$ cat src/rtl/alarm_ringer.sv
// Alarm ringer: compares the stored alarm time against the running clock and
// sequences ring / snooze / stop behaviour from second ticks and button pulses.
module alarm_ringer (
    input  logic       clk,
    input  logic       rst,
    input  logic       sec_tick,
    input  logic [1:0] cur_hours_left,
    input  logic [3:0] cur_hours_right,
    input  logic [2:0] cur_minutes_left,
    input  logic [3:0] cur_minutes_right,
    input  logic [1:0] alm_hours_left,
    input  logic [3:0] alm_hours_right,
    input  logic [2:0] alm_minutes_left,
    input  logic [3:0] alm_minutes_right,
    input  logic       alm_on,
    input  logic       ack_flag,
    input  logic       stop_button,
    input  logic       snooze_button,
    output logic       buzzer,
    output logic       ringing,
    output logic       snoozed,
    output logic       armed
);

    typedef enum logic [1:0] {IDLE, RING, SNOOZE} state_t;

    localparam logic [8:0] RING_LAST_SEC   = 9'd59;
    localparam logic [8:0] SNOOZE_LAST_SEC = 9'd299;
    localparam logic [1:0] MAX_SNOOZES     = 2'd3;

    state_t      state_reg, state_next;
    logic [12:0] alm_time_reg, alm_time_next;
    logic        armed_reg, armed_next;
    logic        match_d_reg;
    logic [8:0]  sec_cnt_reg, sec_cnt_next;
    logic [1:0]  snooze_cnt_reg, snooze_cnt_next;
    logic        beep_reg, beep_next;
    logic        buzzer_reg, ringing_reg, snoozed_reg;

    logic [12:0] cur_time;
    logic [12:0] alm_in;
    logic [12:0] bit_eq;
    logic        match;
    logic        trigger;

    assign cur_time = {cur_hours_left, cur_hours_right, cur_minutes_left, cur_minutes_right};
    assign alm_in   = {alm_hours_left, alm_hours_right, alm_minutes_left, alm_minutes_right};

    generate
        for (genvar gi = 0; gi < 13; gi++) begin : g_cmp
            assign bit_eq[gi] = ~(alm_time_reg[gi] ^ cur_time[gi]);
        end
    endgenerate

    assign match   = &bit_eq;
    // Only the first cycle of a matching minute fires, so a stopped alarm stays quiet.
    assign trigger = armed_reg & match & ~match_d_reg;

    always_comb begin
        state_next      = state_reg;
        alm_time_next   = alm_time_reg;
        armed_next      = armed_reg;
        sec_cnt_next    = sec_cnt_reg;
        snooze_cnt_next = snooze_cnt_reg;
        beep_next       = beep_reg;

        if (ack_flag) begin
            alm_time_next = alm_in;
            armed_next    = alm_on;
        end

        unique case (state_reg)
            IDLE: begin
                if (!ack_flag && trigger) begin
                    state_next      = RING;
                    sec_cnt_next    = '0;
                    beep_next       = 1'b1;
                    snooze_cnt_next = '0;
                end
            end
            RING: begin
                // Reload and stop take precedence over snooze and ticks.
                if (ack_flag || stop_button) begin
                    state_next = IDLE;
                end else if (snooze_button) begin
                    if (snooze_cnt_reg != MAX_SNOOZES) begin
                        state_next      = SNOOZE;
                        snooze_cnt_next = snooze_cnt_reg + 2'd1;
                        sec_cnt_next    = '0;
                    end else begin
                        state_next = IDLE;
                    end
                end else if (sec_tick) begin
                    beep_next    = ~beep_reg;
                    sec_cnt_next = sec_cnt_reg + 9'd1;
                    if (sec_cnt_reg == RING_LAST_SEC) begin
                        state_next = IDLE;
                    end
                end
            end
            SNOOZE: begin
                if (ack_flag || stop_button) begin
                    state_next = IDLE;
                end else if (sec_tick) begin
                    if (sec_cnt_reg == SNOOZE_LAST_SEC) begin
                        state_next   = RING;
                        sec_cnt_next = '0;
                        beep_next    = 1'b1;
                    end else begin
                        sec_cnt_next = sec_cnt_reg + 9'd1;
                    end
                end
            end
            default: state_next = IDLE;
        endcase
    end

    always_ff @(posedge clk) begin
        if (rst) begin
            state_reg      <= IDLE;
            alm_time_reg   <= '0;
            armed_reg      <= 1'b0;
            match_d_reg    <= 1'b0;
            sec_cnt_reg    <= '0;
            snooze_cnt_reg <= '0;
            beep_reg       <= 1'b0;
            buzzer_reg     <= 1'b0;
            ringing_reg    <= 1'b0;
            snoozed_reg    <= 1'b0;
        end else begin
            state_reg      <= state_next;
            alm_time_reg   <= alm_time_next;
            armed_reg      <= armed_next;
            match_d_reg    <= match;
            sec_cnt_reg    <= sec_cnt_next;
            snooze_cnt_reg <= snooze_cnt_next;
            beep_reg       <= beep_next;
            // Output flops are fed from next-state so they line up with state_reg.
            buzzer_reg     <= (state_next == RING) & beep_next;
            ringing_reg    <= (state_next == RING);
            snoozed_reg    <= (state_next == SNOOZE);
        end
    end

    assign buzzer  = buzzer_reg;
    assign ringing = ringing_reg;
    assign snoozed = snoozed_reg;
    assign armed   = armed_reg;

endmodule

$ cat config.mk
export PLATFORM = ihp-sg13g2
export DESIGN_NAME = alarm_ringer
export DESIGN_NICKNAME = d
export VERILOG_FILES = /design/src/rtl/alarm_ringer.sv
export SDC_FILE = /design/constraint.sdc
export NUM_CORES = 1
export LEC_CHECK = 0
export BUFFER_PORTS_ARGS = -buffer_cell sg13g2_buf_2
export CAP_MARGIN = 20
export CORE_MARGIN = 20
export CORE_UTILIZATION = 50
export DETAILED_ROUTE_END_ITERATION = 6
export GPL_ROUTABILITY_DRIVEN = 0
export PLACE_DENSITY_LB_ADDON = 0.12
export SLEW_MARGIN = 20
export SYNTH_ARGS = -nofsm -noshare
export SYNTH_HDL_FRONTEND = slang
export SYNTH_SLANG_ARGS = --single-unit
$ cat constraint.sdc
create_clock -name clk -period 1.2 [get_ports clk]
set_clock_uncertainty 0.1 [all_clocks]
set_input_delay 0.12 -clock clk [delete_from_list [all_inputs] [get_ports clk]]
set_output_delay 0.12 -clock clk [all_outputs]
set_load 0.02 [all_outputs]
==> results of run 1 <==
how the worst min path moves through the flow:
stage,from,to,slack [ns],depth (start not counted)
2_1_floorplan,alm_minutes_right[0],alm_time_reg[0],0.13,2
3_3_place_gp,snooze_cnt_reg[1],snooze_cnt_reg[1],0.18,2
3_5_place_dp,snooze_cnt_reg[1],snooze_cnt_reg[1],0.19,2
4_1_cts,stop_button,ringing,0.03,3
5_1_grt,stop_button,ringing,0.03,3
6_report,stop_button,ringing,0.05,3
cell type report:
type	instances	area, sq um	share of cell area (%)
multi-input combinational	159	1633	36.33
sequential	30	1475	32.82
tie	30	217.7	4.845
clock inverter	2	10.89	0.2422
inverter	6	32.66	0.7267
timing repair buffer	109	994.3	22.12
clock buffer	9	130.6	2.907
layer usage:
| metal | track usage (%) | up-vias |
|---|---|---|
| Metal5 | 0 | - |
| Metal4 | 0 | 0 |
| Metal3 | 9.398 | 40 |
| Metal2 | 18.85 | 730 |
| Metal1 | - | 980 |
report_power, final:
part	switching, uW	internal [uW]
clock network	230	278
logic	83.1	105
registers	10.2	1380
total	323	1770
cell usage in the layout (no fill, tap or decap), drive strengths merged:
cell type	n
buf	104
a21oi	31
tiehi	30
dfrbpq	30
nand2b	26
nand2	21
dlygate4sd3	14
o21ai	12
inv	8
nor2b	8
nor2	8
xor2	6
nor4	6
nor3	6
xnor2	5
nand3b	5
and2	5
nand4	4
nand3	3
a221oi	3
or2	2
and3	2
a21o	2
or4	2
and4	1
a22oi	1
cells in the mapped netlist, types with 2 or more instances:
library cell and count:
sg13g2_dfrbpq_1 30, sg13g2_nor4_2 3, sg13g2_buf_4 2, sg13g2_xor2_1 6, sg13g2_nor4_1 3, sg13g2_nand2_1 21
sg13g2_a21oi_1 31, sg13g2_and2_1 5, sg13g2_nor2b_1 8, sg13g2_inv_1 6, sg13g2_nand2b_1 26, sg13g2_nand4_1 4
sg13g2_nand3b_1 5, sg13g2_xnor2_1 5, sg13g2_and3_1 2, sg13g2_nor2_1 8, sg13g2_nor3_1 6, sg13g2_or4_1 2
sg13g2_o21ai_1 12, sg13g2_or2_1 2, sg13g2_a221oi_1 3, sg13g2_a21o_1 2, sg13g2_buf_1 6, sg13g2_nand3_1 3
kinds of logic (layout without fill, tap and decap cells):
kind of cell / after synthesis / after routing / synth area share, %
compound gates: 49 / 49 / 14.92
xor+xnor: 11 / 11 / 5.069
buf+inv: 14 / 126 / 3.341
flops: 30 / 30 / 46.66
other cells: 1 / 30 / 0.2304
simple gates: 99 / 99 / 29.78
through the flow:
step / std cells / TNS (ns) / total power [uW] / hold WS (ns) / setup WS [ns]
finish: 345 / -0.8247 / 2091 / 0.04765 / -0.1229
global route: 345 / -2.422 / 2172 / 0.02956 / -0.2415
CTS: 344 / -1.091 / 2098 / 0.02777 / -0.1346
detailed placement: 317 / -1.244 / 1562 / 0.1860 / -0.1421
global placement: 317 / -0.8366 / 1557 / 0.1789 / -0.1054
floorplan: 233 / -0.02407 / 1488 / 0.1258 / -0.01925
critical path, cell delays in order, from the launching register on:
cell	delay, ns
sg13g2_dfrbpq_2	0.19
sg13g2_xnor2_1	0.09
sg13g2_nand4_1	0.17
sg13g2_nor4_2	0.15
sg13g2_a22oi_1	0.17
sg13g2_buf_2	0.13
sg13g2_o21ai_1	0.12
sg13g2_a21oi_2	0.08
what timing repair did:
item	in CTS	in global routing
pin swaps	4	6
setup buffers	2	2
hold buffers	14	0
endpoints found under the setup margin	13	15
hold endpoints to repair	14	0
resized for setup	1	11
==> metrics.log, run 1 <==
INFO  metric detail_route.iter0.violations = 66
INFO  metric reg2reg_slack = -0.12 ns
INFO  metric port_buffers = 36
INFO  metric clk_latency = 0.22 ns
INFO  metric metal4WireLength = 149 um
INFO  metric timing_max_transition_violations_final = 0
INFO  metric worstSetupEndpointType = register
INFO  metric critical_path_class = reg -> reg
INFO  metric num_rows = 20
INFO  metric fmax = 755.9 MHz
INFO  metric n_tap_cell = 0
INFO  metric startpoint_type = register
INFO  metric final_cell_area = 0.004494 sq mm
INFO  metric final_critical_path_setup_slack = -0.1229 ns
INFO  metric final_net_count = 378
INFO  metric timing.critical_path.arrival = 1.32 ns
INFO  metric cellLeakagePower = 0.1134 uW
INFO  metric setup-violations-final = 14
INFO  metric core_area = 0.005988 sq mm
INFO  metric slew_at_the_pin_with_the_worst_max_slew_slack = 0.1896 ns
INFO  metric placement.cell_area = 0.004052 sq mm
INFO  metric die_x = 119.4 um
INFO  metric synth_top_area_cell = sg13g2_dfrbpq_1
INFO  metric hpwl = 4.979 mm
INFO  metric detail-route-antenna-nets = 0
INFO  metric r2r_cells = 7
INFO  metric failed_checks = setup timing
INFO  metric crit_path_end = sec_cnt_reg[2]
INFO  metric clkSlewWorstSetupHoldPaths = 0.03 ns
INFO  metric hold_viol = 0
INFO  metric drv_fanout = 0
INFO  metric post-route-drc-count = 0
INFO  metric globalRouteTotalUtil = 6.751%
INFO  metric ctsRootBufferMaster = sg13g2_buf_4
INFO  metric postSynthRegisterBits = 30
INFO  metric tritoncts_buffer_count = 9
INFO  metric die_h = 119.4 um
INFO  metric max_cap_viol_count = 0
INFO  metric timing.critical_path.from = alm_time_reg[12]
INFO  metric avgSynthCellArea = 15.44 sq um
INFO  metric regToRegEndpoint = sec_cnt_reg[2]
INFO  metric grt_start_max_net_pins = 9
INFO  metric flip_flop_count_of_the_largest_register_after_layout = 13
INFO  metric first_pass_grt_wire_length = 10.29 mm
INFO  metric routed_wirelength = 6.418 mm
INFO  metric final.fill_count = 308
INFO  metric period_share = 110.2%
INFO  metric netlist-cell-type-count = 27
INFO  metric worst_slew_margin_rel = 92.44%
INFO  metric wl_per_cell = 18.60 um
INFO  metric vias_per_cell = 5.072
INFO  metric holdCritPathClass = in -> reg
INFO  metric run_status = finished, violations left
INFO  metric ys_seq_area_share = 46.66%
INFO  metric mappedNetlistArea = 0.003150 sq mm
INFO  metric routed-wl-metal3 = 2.598 mm
INFO  metric tritoncts = done
INFO  metric first_global_vias = 1750
INFO  metric crit_path_max_fanout = 4
INFO  metric dr_total_vias = 1750
INFO  metric yosys_warnings = 1
INFO  metric drt_first_pass_iters = 4
INFO  metric antenna_cells_inserted = 0
INFO  metric route.layer.metal2.wl = 3.670 mm
INFO  metric cp_data_required_time = 1.20 ns
INFO  metric layout.core_utilization = 75.06%
INFO  metric pin_count = 37
INFO  metric clockBufferDepth = 2
INFO  metric yosysTopAreaCellShare = 46.66%
INFO  metric number_of_sinks_on_the_clock_net = 30
INFO  metric fraction_of_layout_cells_with_a_size_suffix_above_1 = 19.71%
INFO  metric worstReg2RegStart = alm_time_reg[12]
INFO  metric max-vdd-ir-drop = 8.396 mV
INFO  metric synth_area_leaders = sg13g2_dfrbpq_1 47%, sg13g2_a21oi_1 8.9%, sg13g2_nand2b_1 7.5%
INFO  metric shortest_clock_period_the_worst_path_allows_after_layout = 1.323 ns
INFO  metric ys.flop_type = sg13g2_dfrbpq_1
INFO  metric fp.dieArea = 0.01425 sq mm
INFO  metric cellPowerDensity = 465.2 mW/mm^2
INFO  metric grt_antenna_before_repair = 0
INFO  metric globalRouteOverflowTotal = 0
INFO  metric routed.top_layer = Metal4
INFO  metric grt_setup_unrepaired = true
INFO  metric syn_to_final_growth = 42.68%
INFO  metric postSynthCellCount = 204
INFO  metric floorplan.initialDensity = 52.61%
INFO  metric h-tree-depth = 3
(Power assumes the default switching activity.)
==> inputs of run 2 (changes only) <==
==> constraint.sdc (replaced) <==
create_clock -name clk -period 1.2 [get_ports clk]
set_clock_uncertainty 0.1 [all_clocks]
set_input_delay 0.18 -clock clk [delete_from_list [all_inputs] [get_ports clk]]
set_output_delay 0.18 -clock clk [all_outputs]
set_load 0.02 [all_outputs]
==> run 2 against run 1 <==
Core utilization decreased by 3.2 points; worst hold slack got worse by 0.015 ns; first-iteration DRC count down 3.0%; maximum frequency rose by 2.0%; power up 2.3%; cell count down 1.4%; count of clock-buffer cells in the layout rose by 5; the run still ends with setup timing unresolved; worst setup slack better by 0.026 ns; sequential share of layout area rose by 1.5 points; clock power is 17% higher; die area is the same; largest power group unchanged.
==> metrics.log, run 2 (synthesized netlist as in run 1, its figures left out) <==
INFO  metric flip_flop_count_of_the_largest_register_after_layout = 13
INFO  metric cp_data_required_time = 1.19 ns
INFO  metric slew_at_the_pin_with_the_worst_max_slew_slack = 0.1782 ns
INFO  metric die_h = 119.4 um
INFO  metric grt_start_max_net_pins = 9
INFO  metric final_critical_path_setup_slack = -0.09705 ns
INFO  metric tritoncts_buffer_count = 9
INFO  metric final.fill_count = 296
INFO  metric worstSetupEndpointType = register
INFO  metric route.layer.metal2.wl = 3.400 mm
INFO  metric clk_latency = 0.22 ns
INFO  metric vias_per_cell = 5.000
INFO  metric timing_max_transition_violations_final = 0
INFO  metric clkSlewWorstSetupHoldPaths = 0.04 ns
INFO  metric failed_checks = setup timing
INFO  metric max_cap_viol_count = 0
INFO  metric globalRouteTotalUtil = 6.328%
INFO  metric syn_to_final_growth = 36.64%
INFO  metric detail_route.iter0.violations = 64
INFO  metric port_buffers = 36
INFO  metric max-vdd-ir-drop = 6.168 mV
INFO  metric first_pass_grt_wire_length = 9.928 mm
INFO  metric fmax = 771.0 MHz
INFO  metric die_x = 119.4 um
INFO  metric mostFrequentLayoutCell = sg13g2_buf_1
INFO  metric power = 2139 uW
INFO  metric crit_path_max_fanout = 4
INFO  metric pin_count = 37
INFO  metric wl_per_cell = 17.74 um
INFO  metric dr_total_vias = 1700
INFO  metric fin_tns_setup = -0.7238 ns
INFO  metric final_net_count = 368
INFO  metric place_inst = 318
INFO  metric core_area = 0.005988 sq mm
INFO  metric reg2reg_slack = -0.1 ns
INFO  metric post-route-drc-count = 0
INFO  metric drt_first_pass_iters = 4
INFO  metric n_tap_cell = 0
INFO  metric first_global_vias = 1749
INFO  metric worst_slew_margin_rel = 92.89%
INFO  metric number_of_sinks_on_the_clock_net = 30
INFO  metric startpoint_type = register
INFO  metric timing.critical_path.arrival = 1.28 ns
INFO  metric floorplan.initialDensity = 52.61%
INFO  metric hold_viol = 0
INFO  metric num_rows = 20
INFO  metric final-instance-count-excl-fill = 340
INFO  metric cts.hold.buffers_added = 0
INFO  metric ctsRootBufferMaster = sg13g2_buf_4
INFO  metric setup-violations-final = 12
INFO  metric cellLeakagePower = 0.1265 uW
INFO  metric fraction_of_layout_cells_with_a_size_suffix_above_1 = 18.53%
INFO  metric clockBufferDepth = 2
INFO  metric routed_wirelength = 6.030 mm
INFO  metric tritoncts = done
INFO  metric h-tree-depth = 3
INFO  metric period_share = 108.1%
INFO  metric run_status = finished, violations left
INFO  metric grt_antenna_before_repair = 0
INFO  metric cellPowerDensity = 496.9 mW/mm^2
INFO  metric holdCritPathClass = in -> reg
INFO  metric drv_fanout = 0
INFO  metric shortest_clock_period_the_worst_path_allows_after_layout = 1.297 ns
INFO  metric hpwl = 4.796 mm
INFO  metric fp.dieArea = 0.01425 sq mm
INFO  metric most-common-layout-cells = 63 x sg13g2_buf_1, 40 x sg13g2_buf_2, 30 x sg13g2_tiehi, 29 x sg13g2_a21oi_1, 27 x sg13g2_dfrbpq_1
INFO  metric globalRouteOverflowTotal = 0
INFO  metric routed-wl-metal3 = 2.554 mm
INFO  metric critical_path_class = reg -> reg
INFO  metric detail-route-antenna-nets = 0
INFO  metric metal4WireLength = 76 um
INFO  metric grt_setup_unrepaired = true
INFO  metric antenna_cells_inserted = 0
-- run 2: cell count changes in the layout (fill, tap and decap cells not counted), sizes merged --
cell         previous run  this run
buf                   104       113
dlygate4sd3            14         0
-- run 2: critical path: stages, from the launching register on --
cell and delay [ns]:
sg13g2_dfrbpq_1 0.19, sg13g2_nand2b_1 0.04, sg13g2_nand4_1 0.17, sg13g2_nor4_2 0.20, sg13g2_a22oi_1 0.15, sg13g2_buf_1 0.10, sg13g2_nor2_2 0.11, sg13g2_a221oi_1 0.10
-- run 2: per-stage QoR --
step / worst slack [ns] / area, sq um / utilization (%) / hold slack (ns)
finish: -0.09705 / 4304 / 71.88 / 0.03302
global route: -0.1938 / 4304 / 71.88 / 0.01692
CTS: -0.1054 / 4269 / 71.30 / 0.02561
detailed placement: -0.2013 / 4053 / 67.70 / 0.1892
global placement: -0.1660 / 4053 / 67.70 / 0.1817
floorplan: -0.02216 / 3377 / - / 0.1645
-- run 2: routing by layer --
layer	GRT usage, %	up-vias	share of wire, %
Metal1	-	966	-
Metal2	16.95	720	56
Metal3	9.347	14	42
Metal4	0	0	1.3
Metal5	0	-	0
-- run 2: path summary, 6_finish.rpt --
kind                                         start                 to  depth (start not counted)
worst max-delay path              alm_time_reg[11]     sec_cnt_reg[6]                          7
worst min-delay path            alm_hours_right[2]    alm_time_reg[9]                          3
worst max register to register    alm_time_reg[11]     sec_cnt_reg[6]                          7
worst min register to register   snooze_cnt_reg[1]  snooze_cnt_reg[1]                          2
-- run 2: where the power goes --
group | internal (uW) | switching (uW)
Sequential | 1380 | 9.67
Combinational | 79.5 | 74.7
Clock | 326 | 266
-- run 2: final cells by class --
type / count / area (sq um) / share of cell area, %
Multi-Input combinational cell: 159 / 1602 / 37.23
Clock inverter: 2 / 10.89 / 0.2530
Inverter: 6 / 32.66 / 0.7589
Clock buffer: 14 / 166.9 / 3.879
Sequential cell: 30 / 1475 / 34.27
Tie cell: 30 / 217.7 / 5.059
Timing Repair Buffer: 99 / 798.3 / 18.55
-- run 2: what timing repair did --
item                       4_1_cts  5_1_grt
pin swaps                        9        6
resized for setup                3        6
cloned                           0        0
setup endpoints to repair       13       15
setup buffers                    4        3
==> inputs of run 3 (changes only) <==
Settings changed: SETUP_SLACK_MARGIN from default to 0.02.
==> run 3 against run 2 <==
The run still ends with setup timing unresolved; critical path depth grew 1; count of clock-buffer cells in the layout is the same; power grew 0.12%; first-iteration DRC count grew 3.1%; highest routed layer unchanged.
==> metrics.log, run 3 (synthesized netlist as in run 1, its figures left out) <==
INFO  metric grt_setup_unrepaired = true
INFO  metric gr-usage-metal3 = 9.347%
INFO  metric final.fill_count = 286
INFO  metric first_global_vias = 1750
INFO  metric num_rows = 20
INFO  metric fraction_of_layout_cells_with_a_size_suffix_above_1 = 19.65%
INFO  metric slew_at_the_pin_with_the_worst_max_slew_slack = 0.1837 ns
INFO  metric fin_tns_setup = -0.8676 ns
INFO  metric die_x = 119.4 um
INFO  metric fmax = 762.0 MHz
INFO  metric grt_start_max_net_pins = 9
INFO  metric r2r_cells = 8
INFO  metric tritoncts = done
INFO  metric die_h = 119.4 um
INFO  metric shortest_clock_period_the_worst_path_allows_after_layout = 1.312 ns
INFO  metric detail_route.iter0.violations = 66
INFO  metric worstSetupEndpointType = register
INFO  metric tritoncts_buffer_count = 9
INFO  metric crit_path_max_fanout = 4
INFO  metric flip_flop_count_of_the_largest_register_after_layout = 13
INFO  metric n_tap_cell = 0
INFO  metric hpwl = 4.796 mm
INFO  metric worst_slew_margin_rel = 92.67%
INFO  metric startpoint_type = register
INFO  metric period_share = 109.4%
INFO  metric setup-violations-final = 12
INFO  metric failed_checks = setup timing
INFO  metric layout.core_utilization = 72.55%
INFO  metric clk_latency = 0.22 ns
INFO  metric timing_max_transition_violations_final = 0
INFO  metric gr-max-usage-layer = Metal2
INFO  metric cellLeakagePower = 0.1263 uW
INFO  metric min_delay_path_depth = 3
INFO  metric wl_per_cell = 17.84 um
INFO  metric first_pass_grt_wire_length = 9.928 mm
INFO  metric cellPowerDensity = 492.9 mW/mm^2
INFO  metric core_area = 0.005988 sq mm
INFO  metric h-tree-depth = 3
INFO  metric number_of_sinks_on_the_clock_net = 30
INFO  metric cp_data_required_time = 1.19 ns
INFO  metric globalRouteTotalUtil = 6.328%
INFO  metric detail-route-antenna-nets = 0
INFO  metric pin_count = 37
INFO  metric holdCritPathClass = in -> reg
INFO  metric final_critical_path_setup_slack = -0.1123 ns
INFO  metric floorplan.initialDensity = 52.61%
INFO  metric clkSlewWorstSetupHoldPaths = 0.04 ns
INFO  metric drv_fanout = 0
INFO  metric post-route-drc-count = 0
INFO  metric antenna_cells_inserted = 0
INFO  metric ctsRootBufferMaster = sg13g2_buf_4
INFO  metric clockBufferDepth = 2
INFO  metric grtUsagemetal4 = 0%
INFO  metric run_status = finished, violations left
INFO  metric dr_total_vias = 1725
INFO  metric grt_antenna_before_repair = 0
INFO  metric vias_per_cell = 5.059
INFO  metric port_buffers = 36
INFO  metric drt_first_pass_iters = 4
INFO  metric final_net_count = 369
INFO  metric power = 2141 uW
INFO  metric routed_wirelength = 6.084 mm
INFO  metric most-common-layout-cells = 63 x sg13g2_buf_1, 40 x sg13g2_buf_2, 30 x sg13g2_tiehi, 29 x sg13g2_a21oi_1, 27 x sg13g2_dfrbpq_1
INFO  metric whs = 0.03251 ns
INFO  metric max_cap_viol_count = 0
INFO  metric max-vdd-ir-drop = 9.957 mV
INFO  metric timing.critical_path.arrival = 1.30 ns
INFO  metric hold_viol = 0
INFO  metric fp.dieArea = 0.01425 sq mm
INFO  metric use_metal2 = 16.95%
INFO  metric mostFrequentLayoutCell = sg13g2_buf_1
INFO  metric cts.hold.buffers_added = 0
INFO  metric globalRouteOverflowTotal = 0
INFO  metric critical_path_class = reg -> reg
INFO  metric syn_to_final_growth = 37.90%
==> run 3: power by group <==
group	switching, uW	internal (uW)	total [uW]
Sequential	9.78	1380	1390
Combinational	75.2	79.6	155
Clock	268	326	594
==> run 3: repair_timing <==
action / 4_1_cts / 5_1_grt
pin swaps: 10 / 8
setup buffers: 4 / 3
gates resized for setup: 5 / 8
setup endpoints to repair: 14 / 15
==> run 3: per-stage QoR <==
stage,setup WS (ns),cell area (sq um),instances
floorplan,-0.02216,3377,233
global placement,-0.1660,4053,318
detailed placement,-0.2013,4053,318
CTS,-0.1054,4278,338
global route,-0.2165,4344,341
finish,-0.1123,4344,341
==> run 3: worst paths after layout <==
| kind | to | slack (ns) | from |
|---|---|---|---|
| setup / recovery | sec_cnt_reg[6] | -0.11 | alm_time_reg[4] |
| setup reg to reg | sec_cnt_reg[6] | -0.11 | alm_time_reg[4] |
| hold / removal | alm_time_reg[9] | 0.03 | alm_hours_right[2] |
| hold reg to reg | snooze_cnt_reg[1] | 0.21 | snooze_cnt_reg[1] |
==> run 3: layout make-up <==
class | instances | area (sq um) | area share [%]
clock buffers | 14 | 166.9 | 3.843
clock inverters | 2 | 10.89 | 0.2506
multi-input cells | 159 | 1618 | 37.26
inverters | 6 | 32.66 | 0.7519
tie cells | 30 | 217.7 | 5.013
flip-flops and latches | 30 | 1475 | 33.96
repair buffers | 100 | 821.9 | 18.92
==> run 3: per-layer routing <==
layer | vias to the layer above | wire [um] | share of wire [%]
Metal1 | 968 | - | -
Metal2 | 740 | 3441 | 57
Metal3 | 17 | 2568 | 42
Metal4 | 0 | 75 | 1.2
Metal5 | - | 0 | 0
==> run 3: worst max-delay path: stages, from the launching register on <==
cell	delay, ns
sg13g2_dfrbpq_1	0.19
sg13g2_xor2_1	0.11
sg13g2_nor3_1	0.18
sg13g2_and3_1	0.17
sg13g2_a22oi_1	0.11
sg13g2_buf_1	0.11
sg13g2_nor2_2	0.07
sg13g2_buf_8	0.09
sg13g2_a221oi_1	0.06
